===== src/rtl/fetch_unit_pkg.sv =====
// Shared definitions for the instruction fetch stage.
//   - datapath widths (address, instruction, opcode)
//   - default conditional-branch opcode and predictor reset value
//   - bit positions of the ALU->fetch resolution bus and the fetch->CU bus
//   - sat_update(): 2-bit saturating counter step used by the predictor
package fetch_unit_pkg;

  localparam int ADDR_W  = 8;
  localparam int INSTR_W = 32;
  localparam int OPC_W   = 4;

  localparam logic [OPC_W-1:0] BRANCH_OPCODE_DEFAULT = 4'b0110;

  // Counter encoding: 00 strong-NT, 01 weak-NT, 10 weak-T, 11 strong-T.
  localparam logic [1:0] BHT_RESET = 2'b01;

  // alu_fetch_interface field positions
  localparam int ALU_W           = 19;
  localparam int ALU_FLUSH_BIT   = 0;
  localparam int ALU_BR_ADDR_LSB = 1;
  localparam int ALU_NT_ADDR_LSB = 9;
  localparam int ALU_IS_COND_BIT = 17;
  localparam int ALU_TAKEN_BIT   = 18;

  // fetch_cu_interface field positions
  localparam int CU_W          = 50;
  localparam int CU_INSTR_LSB  = 0;
  localparam int CU_ALT_LSB    = 32;
  localparam int CU_PC_LSB     = 40;
  localparam int CU_PRED_BIT   = 48;
  localparam int CU_VALID_BIT  = 49;

  // One training step of a 2-bit counter; clamps at both ends.
  function automatic logic [1:0] sat_update(input logic [1:0] ctr, input logic taken);
    logic [1:0] res;
    res = ctr;
    if (taken && ctr != 2'b11)
      res = ctr + 2'd1;
    else if (!taken && ctr != 2'b00)
      res = ctr - 2'd1;
    return res;
  endfunction

endpackage


===== src/rtl/branch_history_table.sv =====
// Array of 2-bit saturating branch predictor counters.
//   clk, rst      : clock, asynchronous active-high reset (all counters -> 01)
//   rd_idx/rd_ctr : combinational read port, returns the current counter value
//   train_*       : synchronous training port; when train_valid is high the
//                   entry at train_idx steps toward taken/not-taken at the edge
module branch_history_table
  import fetch_unit_pkg::*;
#(
  parameter int ENTRIES = 16,
  localparam int IDX_W  = $clog2(ENTRIES)
) (
  input  logic             clk,
  input  logic             rst,
  input  logic [IDX_W-1:0] rd_idx,
  output logic [1:0]       rd_ctr,
  input  logic             train_valid,
  input  logic [IDX_W-1:0] train_idx,
  input  logic             train_taken
);

  logic [1:0] ctr_q [ENTRIES];
  logic [1:0] ctr_d [ENTRIES];

  // Read sees the registered value, so a same-cycle train of the same entry
  // only becomes visible after the edge.
  assign rd_ctr = ctr_q[rd_idx];

  always_comb begin
    ctr_d = ctr_q;
    if (train_valid)
      ctr_d[train_idx] = sat_update(ctr_q[train_idx], train_taken);
  end

  // NOTE: this array is flops, not RAM, so it can and must be reset: every
  // entry starts weak-NT rather than at an arbitrary power-up value.
  always_ff @(posedge clk or posedge rst) begin
    if (rst) begin
      for (int i = 0; i < ENTRIES; i++)
        ctr_q[i] <= BHT_RESET;
    end else begin
      ctr_q <= ctr_d;
    end
  end

endmodule


===== src/rtl/fetch_unit.sv =====
// Instruction fetch stage with a 2-bit dynamic branch predictor.
//   clk, rst              : clock, asynchronous active-high reset
//   alu_fetch_interface   : branch resolution from the ALU
//                           {taken, is_cond, alt_addr[7:0], br_addr[7:0], flush}
//   instr_mem_in          : instruction word at instr_mem_address_out (same cycle)
//   stall_in              : hold PC and the output register
//   instr_mem_address_out : current PC
//   fetch_cu_interface    : registered {valid, prediction, pc, alternate, instruction}
module fetch_unit
  import fetch_unit_pkg::*;
#(
  parameter int               BHT_ENTRIES   = 16,
  parameter logic [OPC_W-1:0] BRANCH_OPCODE = BRANCH_OPCODE_DEFAULT
) (
  input  logic               clk,
  input  logic               rst,
  input  logic [ALU_W-1:0]   alu_fetch_interface,
  input  logic [INSTR_W-1:0] instr_mem_in,
  input  logic               stall_in,
  output logic [ADDR_W-1:0]  instr_mem_address_out,
  output logic [CU_W-1:0]    fetch_cu_interface
);

  localparam int IDX_W = $clog2(BHT_ENTRIES);

  logic [ADDR_W-1:0] pc_q, pc_d;
  logic [CU_W-1:0]   out_q, out_d;

  logic              flush;
  logic [ADDR_W-1:0] redirect_addr;
  logic [ADDR_W-1:0] train_addr;
  logic              train_valid;
  logic              train_taken;

  logic [1:0]        bht_ctr;
  logic              is_branch;
  logic              pred_taken;
  logic [ADDR_W-1:0] target;
  logic [ADDR_W-1:0] pc_inc;
  logic [ADDR_W-1:0] next_pc;
  logic [ADDR_W-1:0] alt_addr;

  assign flush         = alu_fetch_interface[ALU_FLUSH_BIT];
  assign redirect_addr = alu_fetch_interface[ALU_NT_ADDR_LSB +: ADDR_W];
  assign train_addr    = alu_fetch_interface[ALU_BR_ADDR_LSB +: ADDR_W];
  assign train_valid   = alu_fetch_interface[ALU_IS_COND_BIT];
  assign train_taken   = alu_fetch_interface[ALU_TAKEN_BIT];

  branch_history_table #(
    .ENTRIES (BHT_ENTRIES)
  ) u_bht (
    .clk         (clk),
    .rst         (rst),
    .rd_idx      (pc_q[IDX_W-1:0]),
    .rd_ctr      (bht_ctr),
    .train_valid (train_valid),
    .train_idx   (train_addr[IDX_W-1:0]),
    .train_taken (train_taken)
  );

  // Prediction: only a branch with a taken-leaning counter leaves the
  // sequential path; the path not followed becomes the alternate address.
  // Non-branches carry PC+1 as alternate so the field is never stale.
  assign is_branch  = (instr_mem_in[INSTR_W-1 -: OPC_W] == BRANCH_OPCODE);
  assign target     = instr_mem_in[ADDR_W-1:0];
  assign pc_inc     = pc_q + ADDR_W'(1);
  assign pred_taken = is_branch & bht_ctr[1];
  assign next_pc    = pred_taken ? target : pc_inc;
  assign alt_addr   = (is_branch && !pred_taken) ? target : pc_inc;

  // Priority flush > stall > normal. A flush wins even while stalled.
  // NOTE: pc_d/out_d default to their held values first, so every path
  // assigns them and no latch is inferred.
  always_comb begin
    pc_d  = pc_q;
    out_d = out_q;
    if (flush) begin
      pc_d  = redirect_addr;
      out_d = '0;
    end else if (!stall_in) begin
      pc_d                                = next_pc;
      out_d[CU_VALID_BIT]                 = 1'b1;
      out_d[CU_PRED_BIT]                  = pred_taken;
      out_d[CU_PC_LSB +: ADDR_W]          = pc_q;
      out_d[CU_ALT_LSB +: ADDR_W]         = alt_addr;
      out_d[CU_INSTR_LSB +: INSTR_W]      = instr_mem_in;
    end
  end

  // NOTE: state registers use non-blocking assignments so all flops update
  // together at the edge, independent of statement order.
  always_ff @(posedge clk or posedge rst) begin
    if (rst) begin
      pc_q  <= '0;
      out_q <= '0;
    end else begin
      pc_q  <= pc_d;
      out_q <= out_d;
    end
  end

  assign instr_mem_address_out = pc_q;
  assign fetch_cu_interface    = out_q;

endmodule

===== config.mk =====
export PLATFORM = ihp-sg13g2
export DESIGN_NAME = fetch_unit
export DESIGN_NICKNAME = d
export VERILOG_FILES = /design/src/rtl/fetch_unit_pkg.sv /design/src/rtl/branch_history_table.sv /design/src/rtl/fetch_unit.sv
export SDC_FILE = /design/constraint.sdc
export NUM_CORES = 1
export LEC_CHECK = 0
export ABC_AREA = 1
export BUFFER_PORTS_ARGS = -buffer_cell sg13g2_buf_2
export CORE_MARGIN = 25
export CORE_UTILIZATION = 40
export CTS_CLUSTER_SIZE = 6
export DETAILED_ROUTE_END_ITERATION = 7
export GPL_TIMING_DRIVEN = 0
export SETUP_SLACK_MARGIN = 0.15
export SYNTH_ARGS = -nofsm -noshare
export SYNTH_HDL_FRONTEND = slang
export SYNTH_SLANG_ARGS = --single-unit

===== constraint.sdc =====
create_clock -name clk -period 1.66 [get_ports clk]
set_input_delay 0 -clock clk [delete_from_list [all_inputs] [get_ports clk]]
set_output_delay 0 -clock clk [all_outputs]
set_load 0.05 [all_outputs]

; ---- Word level (Yosys, flattened, before mapping)
; Cells that the tools add are included.
[op_classes]
n_reduce_logical = 7
bitwise = 3
n_lt_le_gt_ge = 3
n_mux = 18
eq_ne = 3
add_sub_neg = 3
[ops]
columns = op, n
row1 = $mux W50, 2
row2 = $bwmux W32, 1
row3 = $mux W8, 4
row4 = $bmux W2 S4, 2
row5 = $mux W2, 8
row6 = $ge A5 B5 Y1 const B, 2
row7 = $not A4 Y5, 2
row8 = $add A8 B1 Y8 const B, 1
row9 = $demux W2 S4, 1
row10 = $lt A5 B1 Y1 const B, 1
row11 = $eq A4 B3 Y1 const B, 1
row12 = $logic_and A1 B1 Y1, 4
row13 = $ne A2 B2 Y1 const B, 2
row14 = $add A2 B1 Y2 const B, 1
row15 = $logic_not A1 Y1, 2
row16 = $reduce_bool A2 Y1, 1
row17 = $sub A2 B1 Y2 const B, 1
row18 = $and A1 B1 Y1, 1
[totals]
output_inout_bits = 58
regBits = 90
elab_cells = 55
in_bits = 54

; ---- Depth between registers and ports, before layout
; Gate-level depths: netlist of run 1.
[depth]
word_depth = 10
ltp_mapped = 13
depth_no_buf = 12

; ---- Hierarchy
; Synthesis of run 1 repeated with hierarchy kept, for this count alone.
[unflattened]
cells_unflattened = 615
hier_area_um2 = 8605.2
[modules_own_cells]
columns = module, seq_area_each_um2, instances, cells_per_inst, area_per_inst_um2
row1 = fetch_unit, 2841.4, 1, 291, 4709.9
row2 = branch_history_table, 1567.6, 1, 324, 3895.3

; ---- Worst setup path before layout of run 1
; No wires, ideal clock.
[synth_path]
path_kind = register -> register
from = register pc_q[0], in the netlist instr_mem_address_out[0]
to = register out_q[39], in the netlist fetch_cu_interface[39]
path_buffers = 1
setup_time_ps = 118
path_slack_ps = 316
required_time_ps = 1542
t_arrival_ps = 1226
path_stages_with_launch = 11
period_less_slack_ps = 1344
path_cell_list = dfrbpq_1 > buf_4 > nand2_2 > inv_1 > nand2_1 > nor2_2 > nand4_1 > xnor2_1 > nand2_1 > nand3_1 > nand2_1
[synth_between]
elab_chain_len = 10
word_cells_on_any_way = 11
cone_classes = add/sub (1) / mux (6) / bitwise (2) / reduce/logical (2)
[synth_rtl]
columns = element, line_no
row1 = start: declaration, fetch_unit.sv:26  ; logic [ADDR_W-1:0] pc_q, pc_d;
row2 = start signal: assignment, fetch_unit.sv:97  ; pc_q <= pc_d;
row3 = $not A4 Y5 (not written as such), branch_history_table.sv:26  ; assign rd_ctr = ctr_q[rd_idx];
row4 = $bmux W2 S4, branch_history_table.sv:26
row5 = $mux W2 (not written as such) (2 in a row), branch_history_table.sv:26
row6 = $and A1 B1 Y1, fetch_unit.sv:67  ; assign pred_taken = is_branch & bht_ctr[1];
row7 = $logic_not A1 Y1, fetch_unit.sv:69  ; assign alt_addr = (is_branch && !pred_taken) ? target : pc_inc;
row8 = $logic_and A1 B1 Y1, fetch_unit.sv:69
row9 = $mux W8 (*), fetch_unit.sv:69
row10 = $mux W50 (*), fetch_unit.sv:80  ; end else if (!stall_in) begin
row11 = $mux W50 (*), fetch_unit.sv:77  ; if (flush) begin
row12 = end signal: assignment, fetch_unit.sv:98  ; out_q <= out_d;
row13 = end: declaration, fetch_unit.sv:27  ; logic [CU_W-1:0] out_q, out_d;
; Every way passes the cells marked *; elsewhere a longest branch is shown, timed or not. The select of a mux whose other input is x is not followed.
; A chain may end at the register's enable or synchronous reset.

; ---- Worst setup path in the final report of run 1
[layout_path]
from = register pc_q[1], in the netlist instr_mem_address_out[1]
to = register pc_q[2], in the netlist instr_mem_address_out[2]
[layout_between]
elab_chain_len = 8
word_cells_on_any_way = 9
cone_classes = add/sub (1) / mux (6) / bitwise (2)
[layout_rtl]
columns = element, line_no
row1 = $not A4 Y5 (not written as such), branch_history_table.sv:26
row2 = $bmux W2 S4, branch_history_table.sv:26
row3 = $mux W2 (not written as such) (2 in a row), branch_history_table.sv:26
row4 = $and A1 B1 Y1, fetch_unit.sv:67
row5 = $mux W8 (*), fetch_unit.sv:68  ; assign next_pc = pred_taken ? target : pc_inc;
row6 = $mux W8 (*), fetch_unit.sv:80
row7 = $mux W8 (*), fetch_unit.sv:77
; Marks and branches as above.

==> results of run 1 <==
==> cell usage in the layout, fill, tap and decap left out <==
cell / n
dlygate4sd3_1: 42
inv_2: 5
a22oi_1: 8
buf_16: 16
nor4_1: 1
o21ai_1: 58
dfrbpq_1: 88
a21oi_1: 1
nand2b_1: 13
nand2_1: 182
inv_1: 78
buf_2: 112
nand2_2: 10
xnor2_1: 5
nor2b_1: 4
nor3_2: 1
buf_8: 7
nor2_1: 34
nor2_2: 10
a21o_1: 1
buf_1: 51
buf_4: 4
nand3_1: 68
dfrbpq_2: 2
nand3b_1: 1
nand4_1: 2
==> through the flow <==
step	instances	TNS, ps	setup slack (ps)	total power, mW
finish	804	0	251	6.51
global route	804	0	151	6.73
CTS	803	0	166	6.52
detailed placement	738	-138	-48.9	4.29
global placement	698	0	294	4.25
floorplan	592	0	316	3.98
==> state kept, by name (all words and copies together) (netlist names) <==
register               count
u_bht.ctr_q               32
fetch_cu_interface        50
instr_mem_address_out      8
==> repair_timing <==
action / 4_1_cts / 5_1_grt
setup endpoints to repair: 8 / 12
pin swaps: 0 / 2
setup buffers: 0 / 1
hold buffers: 42 / 0
gates resized for setup: 7 / 13
hold endpoints to repair: 43 / 0
==> logic make-up after synthesis <==
| logic type | count (synthesis) | share of synthesized area |
|---|---|---|
| DFF | 90 | 0.524 |
| AOI/OAI and AO/OA | 68 | 0.0755 |
| xor gates and xnor gates | 5 | 0.00863 |
| buffers and inverters | 103 | 0.0820 |
| and+or+nand+nor | 326 | 0.310 |
==> worst max-delay path by stage <==
stage / from / to / slack (ps) / depth (start not counted)
2_1_floorplan: instr_mem_address_out[0] / fetch_cu_interface[39] / 320 / 10
3_3_place_gp: rst / fetch_cu_interface[8] / 290 / 2
3_5_place_dp: instr_mem_address_out[0] / instr_mem_address_out[3] / -50 / 15
4_1_cts: instr_mem_address_out[1] / instr_mem_address_out[0] / 170 / 15
5_1_grt: instr_mem_address_out[1] / instr_mem_address_out[0] / 150 / 16
6_report: instr_mem_address_out[1] / instr_mem_address_out[2] / 250 / 15
==> per-layer routing <==
metal | up-vias | GRT usage
Metal1 | 2355 | -
Metal2 | 2106 | 0.189
Metal3 | 106 | 0.114
Metal5 | - | 0
Metal4 | 2 | 0
==> cells in the mapped netlist (4+ instances only) <==
cell type | instances | area share
nand2_1 | 183 | 0.16
dfrbpq_1 | 90 | 0.52
inv_1 | 74 | 0.048
nand3_1 | 68 | 0.073
o21ai_1 | 58 | 0.063
nor2_1 | 35 | 0.030
buf_1 | 17 | 0.015
nand2b_1 | 13 | 0.014
nand2_2 | 9 | 0.012
nor2_2 | 9 | 0.012
a22oi_1 | 8 | 0.010
xnor2_1 | 5 | 0.0086
nor2b_1 | 4 | 0.0043
==> report_power, final <==
group          switching (mW)  internal [mW]  total [mW]
clock network           0.695           1.45        2.15
logic                   0.574          0.387       0.962
registers               0.116           3.28        3.40
==> worst min-delay path: cells and delay by family <==
kind                   cells  cell delay [ps]
AND/OR/NAND/NOR            1               60
AO/OA/AOI/OAI              1              100
buffers and inverters      1              100
==> final cells by class <==
class,count,area share
flip-flops and latches,90,0.393
multi-input cells,399,0.296
repair buffers,189,0.179
clock buffers,17,0.0668
inverters,77,0.0382
plain buffers,26,0.0236
clock inverters,6,0.00291
==> out/metrics.cfg, run 1 <==
[sta]
fin_skew_ps=4.33
slew_violations=0
min_period_ps=1410
drv_fanout=1
max_freq_ghz=0.710
setup_viol=0
slew_headroom=0.898
final_hold_viol_count=0
worst_slew_pin_slew_ps=255
whs_ps=8.72
rsz0062_at_grt=no
fin_crit_sh=0.849

[worst_setup_path]
crit_slowest_cell=dfrbpq_2
end_kind=flip-flop
ff2ff_setup_slack_ps=250
worstReg2RegStart=instr_mem_address_out[1]
path_class=flip-flop to flip-flop
cpPeakStageDelay_ps=200
crit_buf_inv=5
cp-start-kind=flip-flop
r2r-end=instr_mem_address_out[2]
cp_data_required_time_ps=1830
crit_family=simple AND/OR/NAND/NOR gates
timing.critical_path.mode_cell=nand2_1
critPathMaxFanout=8
ff2ff_path_depth=15
path_cells=buf_4, buf_8, nand3_1, nand2_1, nor2_1, nand2_1, nand3_1, nand2_1, buf_4, buf_4, nand2_2, buf_8, nand2_1, nand3_1, nand2_1
arrival_ps=1580

[global_routing]
grt_pass1_wl_um=32300
grt_start_max_net_pins=17
track_usage=0.0739
antenna_found_initial=0
overflow=0
grt_pass1_vias=4676

[floorplanning]
die_y_um=195
initial_core_util=0.416
io_pins=112
fp-row-count=37
n_tap_cell=0
die-area_mm2=0.0380
die_w_um=195
core_area_mm2=0.0202

[finish]
seq_area_mm2=0.00441
n_fill_cell=1119
multi_input_area_mm2=0.00333
diodes=0
drive_gt1_frac=0.208
area_growth_pct=33.4
utilization=0.555
design_area_mm2=0.0112
final_nets=854

[placement]
io_buffers=106
dpl-instance-area_mm2=0.00966
routabilityCongestion=0.542
dp_hpwl_um=16300

[synth]
ys_seq_area_frac=0.524
avgSynthCellArea_um2=14.2
syn_area_mm2=0.00841
synthCells=592
syn_nets=646
synth_cell_types=23
ys.flop_type=dfrbpq_1
yosysWarnings=1
ys_ff_latch=90

[clock_network]
ctsLongestPathBuffers=2
cts_tree=done
path_clk_slew_ps=30
h-tree-depth=4
clock-root-buffer=buf_8
clock-sinks=90
clock_latency_ps=290
numCtsBuffers=17

[outcome]
violations=max-fanout violations
status=finished, violations left

[routing]
wl_metal2_um=11600
routed_via_density=5.68
wl_metal3_um=9160
wl_metal4_um=537
dr.pass1.iters=4
ant_nets=0
wl_per_cell_um=26.5
drc=0
routed_wl_um=21300
drt-initial-drc-count=250
vias=4569

[min_path]
hp-start=alu_fetch_interface[0]
whs_path_depth=3
hold_path_end=instr_mem_address_out[1]
hold_class=input port to flip-flop

[job]
maxCapViolations=0

[power_and_ir_drop]
cellPowerDensity_mw_per_mm2=580
p_leak_nw=639
peakVddDrop_mv=39.4

Note: power is estimated with default switching activity, not from simulation.
==> run 2: changes to the inputs <==
- clock period: 1.66 -> 1.25 ns (I/O delays scaled with it)
==> out/metrics.cfg, run 2 (same netlist as run 1, synthesis figures left out) <==
[routing]
dr.pass1.iters=4  ; unchanged
drt-initial-drc-count=312  ; was 250
drc=0  ; unchanged
wl_per_cell_um=26.3  ; was 26.5 um
routed_wl_um=22100  ; was 21300 um
routed_via_density=5.71  ; was 5.68
vias=4787  ; was 4569
ant_nets=0  ; unchanged

[clock_network]
cts_tree=done  ; unchanged
numCtsBuffers=17  ; unchanged
clock-root-buffer=buf_8  ; unchanged
path_clk_slew_ps=30  ; about the same
clock_latency_ps=290  ; about the same
ctsLongestPathBuffers=2  ; unchanged
h-tree-depth=4  ; unchanged
clock-sinks=90  ; unchanged

[finish]
seq_area_mm2=0.00444  ; was 0.00441 mm^2
multi_input_area_mm2=0.00346  ; was 0.00333 mm^2
diodes=0  ; unchanged
layout_common_cells=151 x nand2_1, 114 x buf_2, 75 x inv_1  ; was 182 x nand2_1, 112 x buf_2, 88 x dfrbpq_1
area_growth_pct=44.1  ; was 33.4%
design_area_mm2=0.0121  ; was 0.0112 mm^2
n_fill_cell=1065  ; was 1119
utilization=0.600  ; was 0.555
final_common_cell=nand2_1  ; unchanged
largest_reg_flops=50  ; unchanged
final_nets=889  ; was 854
drive_gt1_frac=0.284  ; was 0.208

[placement]
io_buffers=106  ; unchanged
dp_hpwl_um=16300  ; about the same
pre_cts_slack_ps=-433  ; was -48.9 ps
routabilityCongestion=0.555  ; was 0.542
dpl-instance-area_mm2=0.00973  ; was 0.00966 mm^2

[worst_setup_path]
r2r-end=instr_mem_address_out[3]  ; was instr_mem_address_out[2]
cp-start-kind=flip-flop  ; unchanged
cp_data_required_time_ps=1420  ; was 1830 ps
worstReg2RegStart=instr_mem_address_out[1]  ; unchanged
end_kind=flip-flop  ; unchanged
ff2ff_path_depth=15  ; unchanged
arrival_ps=1550  ; was 1580 ps
ff2ff_setup_slack_ps=-120  ; was 250 ps
critPathMaxFanout=8  ; unchanged
path_class=flip-flop to flip-flop  ; unchanged

[sta]
drv_fanout=1  ; unchanged
setup_viol=17  ; was 0
final_hold_viol_count=0  ; unchanged
fin_skew_ps=5.30  ; was 4.33 ps
min_period_ps=1370  ; was 1410 ps
rsz0062_at_grt=yes  ; was no
slew_violations=0  ; unchanged
worst_slew_pin_slew_ps=274  ; was 255 ps
fin_ws_ps=-125  ; was 251 ps
fin_crit_sh=1.10  ; was 0.849
max_freq_ghz=0.727  ; was 0.710 GHz
slew_headroom=0.891  ; was 0.898

[power_and_ir_drop]
p_leak_nw=604  ; was 639 nW
cellPowerDensity_mw_per_mm2=741  ; was 580 mW/mm^2
power.total_mw=8.98  ; was 6.51 mW
peakVddDrop_mv=14.5  ; was 39.4 mV

[floorplanning]
n_tap_cell=0  ; unchanged
die-area_mm2=0.0380  ; unchanged
die_y_um=195  ; unchanged
fp-row-count=37  ; unchanged
io_pins=112  ; unchanged
core_area_mm2=0.0202  ; unchanged
initial_core_util=0.416  ; unchanged
die_w_um=195  ; unchanged

[job]
maxCapViolations=0  ; unchanged

[global_routing]
overflow=0  ; unchanged
antenna_found_initial=0  ; unchanged
grt_pass1_vias=4816  ; was 4676
grt_start_max_net_pins=17  ; unchanged
track_usage=0.0760  ; was 0.0739
grt_pass1_wl_um=33500  ; was 32300 um

[min_path]
hold_class=input port to flip-flop  ; unchanged
whs_path_depth=3  ; unchanged
hp-start=alu_fetch_interface[0]  ; unchanged
hold_path_end=instr_mem_address_out[1]  ; unchanged

[outcome]
status=finished, violations left  ; unchanged
violations=max-fanout violations, negative setup slack  ; was max-fanout violations

run 2: cell types whose count changed in the layout (fill, tap and decap cells not counted), moves of 3 or more:
cell | before | now
buf_1 | 51 | 68
buf_16 | 16 | 25
buf_8 | 7 | 16
dfrbpq_1 | 88 | 74
dfrbpq_2 | 2 | 16
inv_1 | 78 | 75
nand2_1 | 182 | 151
nand2_2 | 10 | 41
nor2_1 | 34 | 29
nor2_2 | 10 | 15
run 2: report_power, final:
group          internal, mW  switching (mW)  total [mW]
Sequential             4.38           0.152        4.53
Combinational         0.780           0.860        1.64
Clock                  1.93           0.877        2.81
run 2: layout make-up:
| type | count | area share |
|---|---|---|
| repair buffers | 224 | 0.218 |
| inverters | 77 | 0.0361 |
| clock buffers | 17 | 0.0618 |
| multi-input cells | 399 | 0.285 |
| clock inverters | 6 | 0.00270 |
| flip-flops and latches | 90 | 0.366 |
| plain buffers | 26 | 0.0301 |
run 2: critical path: stages, from the launching register on:
cell and delay [ps]:
dfrbpq_2 200, buf_8 80, buf_16 70, nand3_1 110
nand3_1 80, nor2_1 50, nor2_1 70, nand2_2 80
nand2_2 50, buf_8 80, buf_16 60, nand2_2 50
buf_8 100, nand2_2 30, nand3_1 90, nand2_1 60
run 2: what timing repair did:
item | 4_1_cts | 5_1_grt
setup buffers | 27 | 8
setup endpoints to repair | 60 | 67
gates resized for setup | 75 | 33
hold buffers | 41 | 1
hold endpoints to repair | 42 | 1
pin swaps | 25 | 26
run 2: through the flow:
step	std cells	hold slack, ps	setup TNS [ps]
2_1_floorplan	592	111	0
3_3_place_gp	698	178	-8200
3_5_place_dp	739	178	-16900
4_1_cts	830	4.72	-1060
5_1_grt	839	39.2	-4380
6_report	839	14.2	-1830
run 2: routing by layer:
layer	wire length (um)	share of wire	track usage	vias up
Metal3	9130	0.41	0.113	140
Metal2	12000	0.54	0.199	2216
Metal4	923	0.042	0.00125	0
Metal5	0	0	0	-
Metal1	-	-	-	2431
run 2: worst max-delay path by stage:
stage	endpoint	cells after the start	startpoint	slack [ps]
after floorplan	fetch_cu_interface[32]	13	instr_mem_address_out[1]	70
after global placement	fetch_cu_interface[45]	2	rst	-110
after detailed placement	instr_mem_address_out[7]	15	instr_mem_address_out[0]	-430
after CTS	instr_mem_address_out[3]	15	instr_mem_address_out[0]	-100
after global routing	fetch_cu_interface[32]	15	instr_mem_address_out[0]	-210
final	instr_mem_address_out[3]	15	instr_mem_address_out[1]	-120
==> run 3: changes to the inputs <==
- CORE_UTILIZATION: 40 -> 50
- CTS_BUF_LIST: not set -> sg13g2_buf_16
- PLACE_DENSITY: not set -> 0.79
==> out/metrics.cfg, run 3 (same netlist as run 1, synthesis figures left out) <==
[clock_network]
clock-root-buffer=buf_16  ; was buf_8
ctsLongestPathBuffers=2  ; unchanged
clock_latency_ps=220  ; was 290 ps
numCtsBuffers=17  ; unchanged
cts_tree=done  ; unchanged
h-tree-depth=4  ; unchanged
path_clk_slew_ps=30  ; about the same
clock-sinks=90  ; unchanged

[worst_setup_path]
path_class=flip-flop to flip-flop  ; unchanged
end_kind=flip-flop  ; unchanged
arrival_ps=1490  ; was 1550 ps
critPathMaxFanout=8  ; unchanged
ff2ff_setup_slack_ps=-140  ; was -120 ps
cp_data_required_time_ps=1350  ; was 1420 ps
cp-start-kind=flip-flop  ; unchanged

[sta]
tns_ps=-1020  ; was -1830 ps
drv_fanout=1  ; unchanged
min_period_ps=1390  ; was 1370 ps
slew_headroom=0.900  ; was 0.891
fin_crit_sh=1.11  ; was 1.10
fin_skew_ps=16.5  ; was 5.30 ps
setup_viol=17  ; unchanged
max_freq_ghz=0.721  ; was 0.727 GHz
worst_slew_pin_slew_ps=252  ; was 274 ps
fin_ws_ps=-137  ; was -125 ps
final_hold_viol_count=0  ; unchanged
slew_violations=0  ; unchanged
rsz0062_at_grt=yes  ; unchanged

[global_routing]
track_usage=0.0939  ; was 0.0760
grt_pass1_wl_um=33800  ; was 33500 um
antenna_found_initial=0  ; unchanged
grt_pass1_vias=4720  ; was 4816
overflow=0  ; unchanged
grt_start_max_net_pins=17  ; unchanged

[routing]
vias=5125  ; was 4787
ant_nets=0  ; unchanged
drc=0  ; unchanged
wl_per_cell_um=28.0  ; was 26.3 um
dr.pass1.iters=4  ; unchanged
drt-initial-drc-count=453  ; was 312
routed_via_density=6.10  ; was 5.71
routed_wl_um=23500  ; was 22100 um

[finish]
final_common_cell=nand2_1  ; unchanged
utilization=0.743  ; was 0.600
area_growth_pct=42.3  ; was 44.1%
multi_input_area_mm2=0.00344  ; was 0.00346 mm^2
n_fill_cell=671  ; was 1065
drive_gt1_frac=0.285  ; was 0.284
seq_area_mm2=0.00444  ; about the same
largest_reg_flops=50  ; unchanged
layout_common_cells=156 x nand2_1, 117 x buf_2, 81 x inv_1  ; was 151 x nand2_1, 114 x buf_2, 75 x inv_1
final_cells=840  ; was 839
diodes=0  ; unchanged
final_nets=881  ; was 889

[floorplanning]
core_area_mm2=0.0161  ; was 0.0202 mm^2
fp-row-count=33  ; was 37
die_w_um=180  ; was 195 um
die-area_mm2=0.0323  ; was 0.0380 mm^2
io_pins=112  ; unchanged
die_y_um=180  ; was 195 um
n_tap_cell=0  ; unchanged
initial_core_util=0.522  ; was 0.416

[placement]
dp_hpwl_um=15600  ; was 16300 um
pre_cts_slack_ps=-435  ; was -433 ps
io_buffers=106  ; unchanged
dp.cells=738  ; was 739
routabilityCongestion=0.542  ; was 0.555

[job]
maxCapViolations=0  ; unchanged

[power_and_ir_drop]
peakVddDrop_mv=11.9  ; was 14.5 mV
p_leak_nw=371  ; was 604 nW
cellPowerDensity_mw_per_mm2=763  ; was 741 mW/mm^2
power.total_mw=9.13  ; was 8.98 mW

[outcome]
violations=max-fanout violations, negative setup slack  ; unchanged
status=finished, violations left  ; unchanged

[min_path]
hold_class=input port to flip-flop  ; unchanged

==> run 3: per-layer routing <==
metal | vias to the layer above | share of wire | routed length, um | global-route usage
Metal1 | 2424 | - | - | -
Metal5 | - | 0.0010 | 24 | 0
Metal3 | 274 | 0.39 | 9210 | 0.128
Metal2 | 2425 | 0.54 | 12700 | 0.262
Metal4 | 2 | 0.064 | 1520 | 0.000989
==> run 3: where the power goes <==
part / internal, mW / switching (mW)
Clock: 2.00 / 0.971
Sequential: 4.39 / 0.161
Combinational: 0.730 / 0.879
==> run 3: stage by stage <==
stage,area (um^2),hold slack [ps]
floorplan,8470,111
global placement,9430,175
detailed placement,9730,177
CTS,11700,0.394
global route,12000,-0.111
finish,12000,21.0
==> run 3: path summary, 6_finish.rpt <==
kind	start	cells after the start	end
worst min-delay path	alu_fetch_interface[11]	3	instr_mem_address_out[2]
worst min register to register	fetch_cu_interface[30]	2	fetch_cu_interface[30]
worst max-delay path	instr_mem_address_out[0]	16	instr_mem_address_out[4]
min in group asynchronous	rst	3	fetch_cu_interface[40]
worst max register to register	instr_mem_address_out[0]	16	instr_mem_address_out[4]
max in group asynchronous	rst	5	fetch_cu_interface[44]
==> run 3: critical path: stages (launching register included) <==
cell,delay (ps)
dfrbpq_2,200
buf_8,80
buf_16,70
nand2_2,70
nor2b_1,80
nor2_1,40
nand2_1,40
nand3_1,120
nand2_2,60
buf_8,80
buf_16,70
nand2_2,60
buf_1,80
buf_1,70
nand2_1,40
nand3_1,90
nand2_1,40
==> run 3: timing repair <==
item | in CTS | in global routing
endpoints found under the setup margin | 55 | 80
pin swaps | 23 | 27
hold buffers | 32 | 2
hold endpoints to repair | 32 | 2
setup buffers | 25 | 11
resized for setup | 75 | 29
==> run 3: final cells by class <==
type	instances	area share
plain buffers	26	0.0287
inverters	77	0.0367
clock buffers	17	0.0645
clock inverters	15	0.00682
repair buffers	216	0.205
flip-flops and latches	90	0.371
multi-input cells	399	0.287
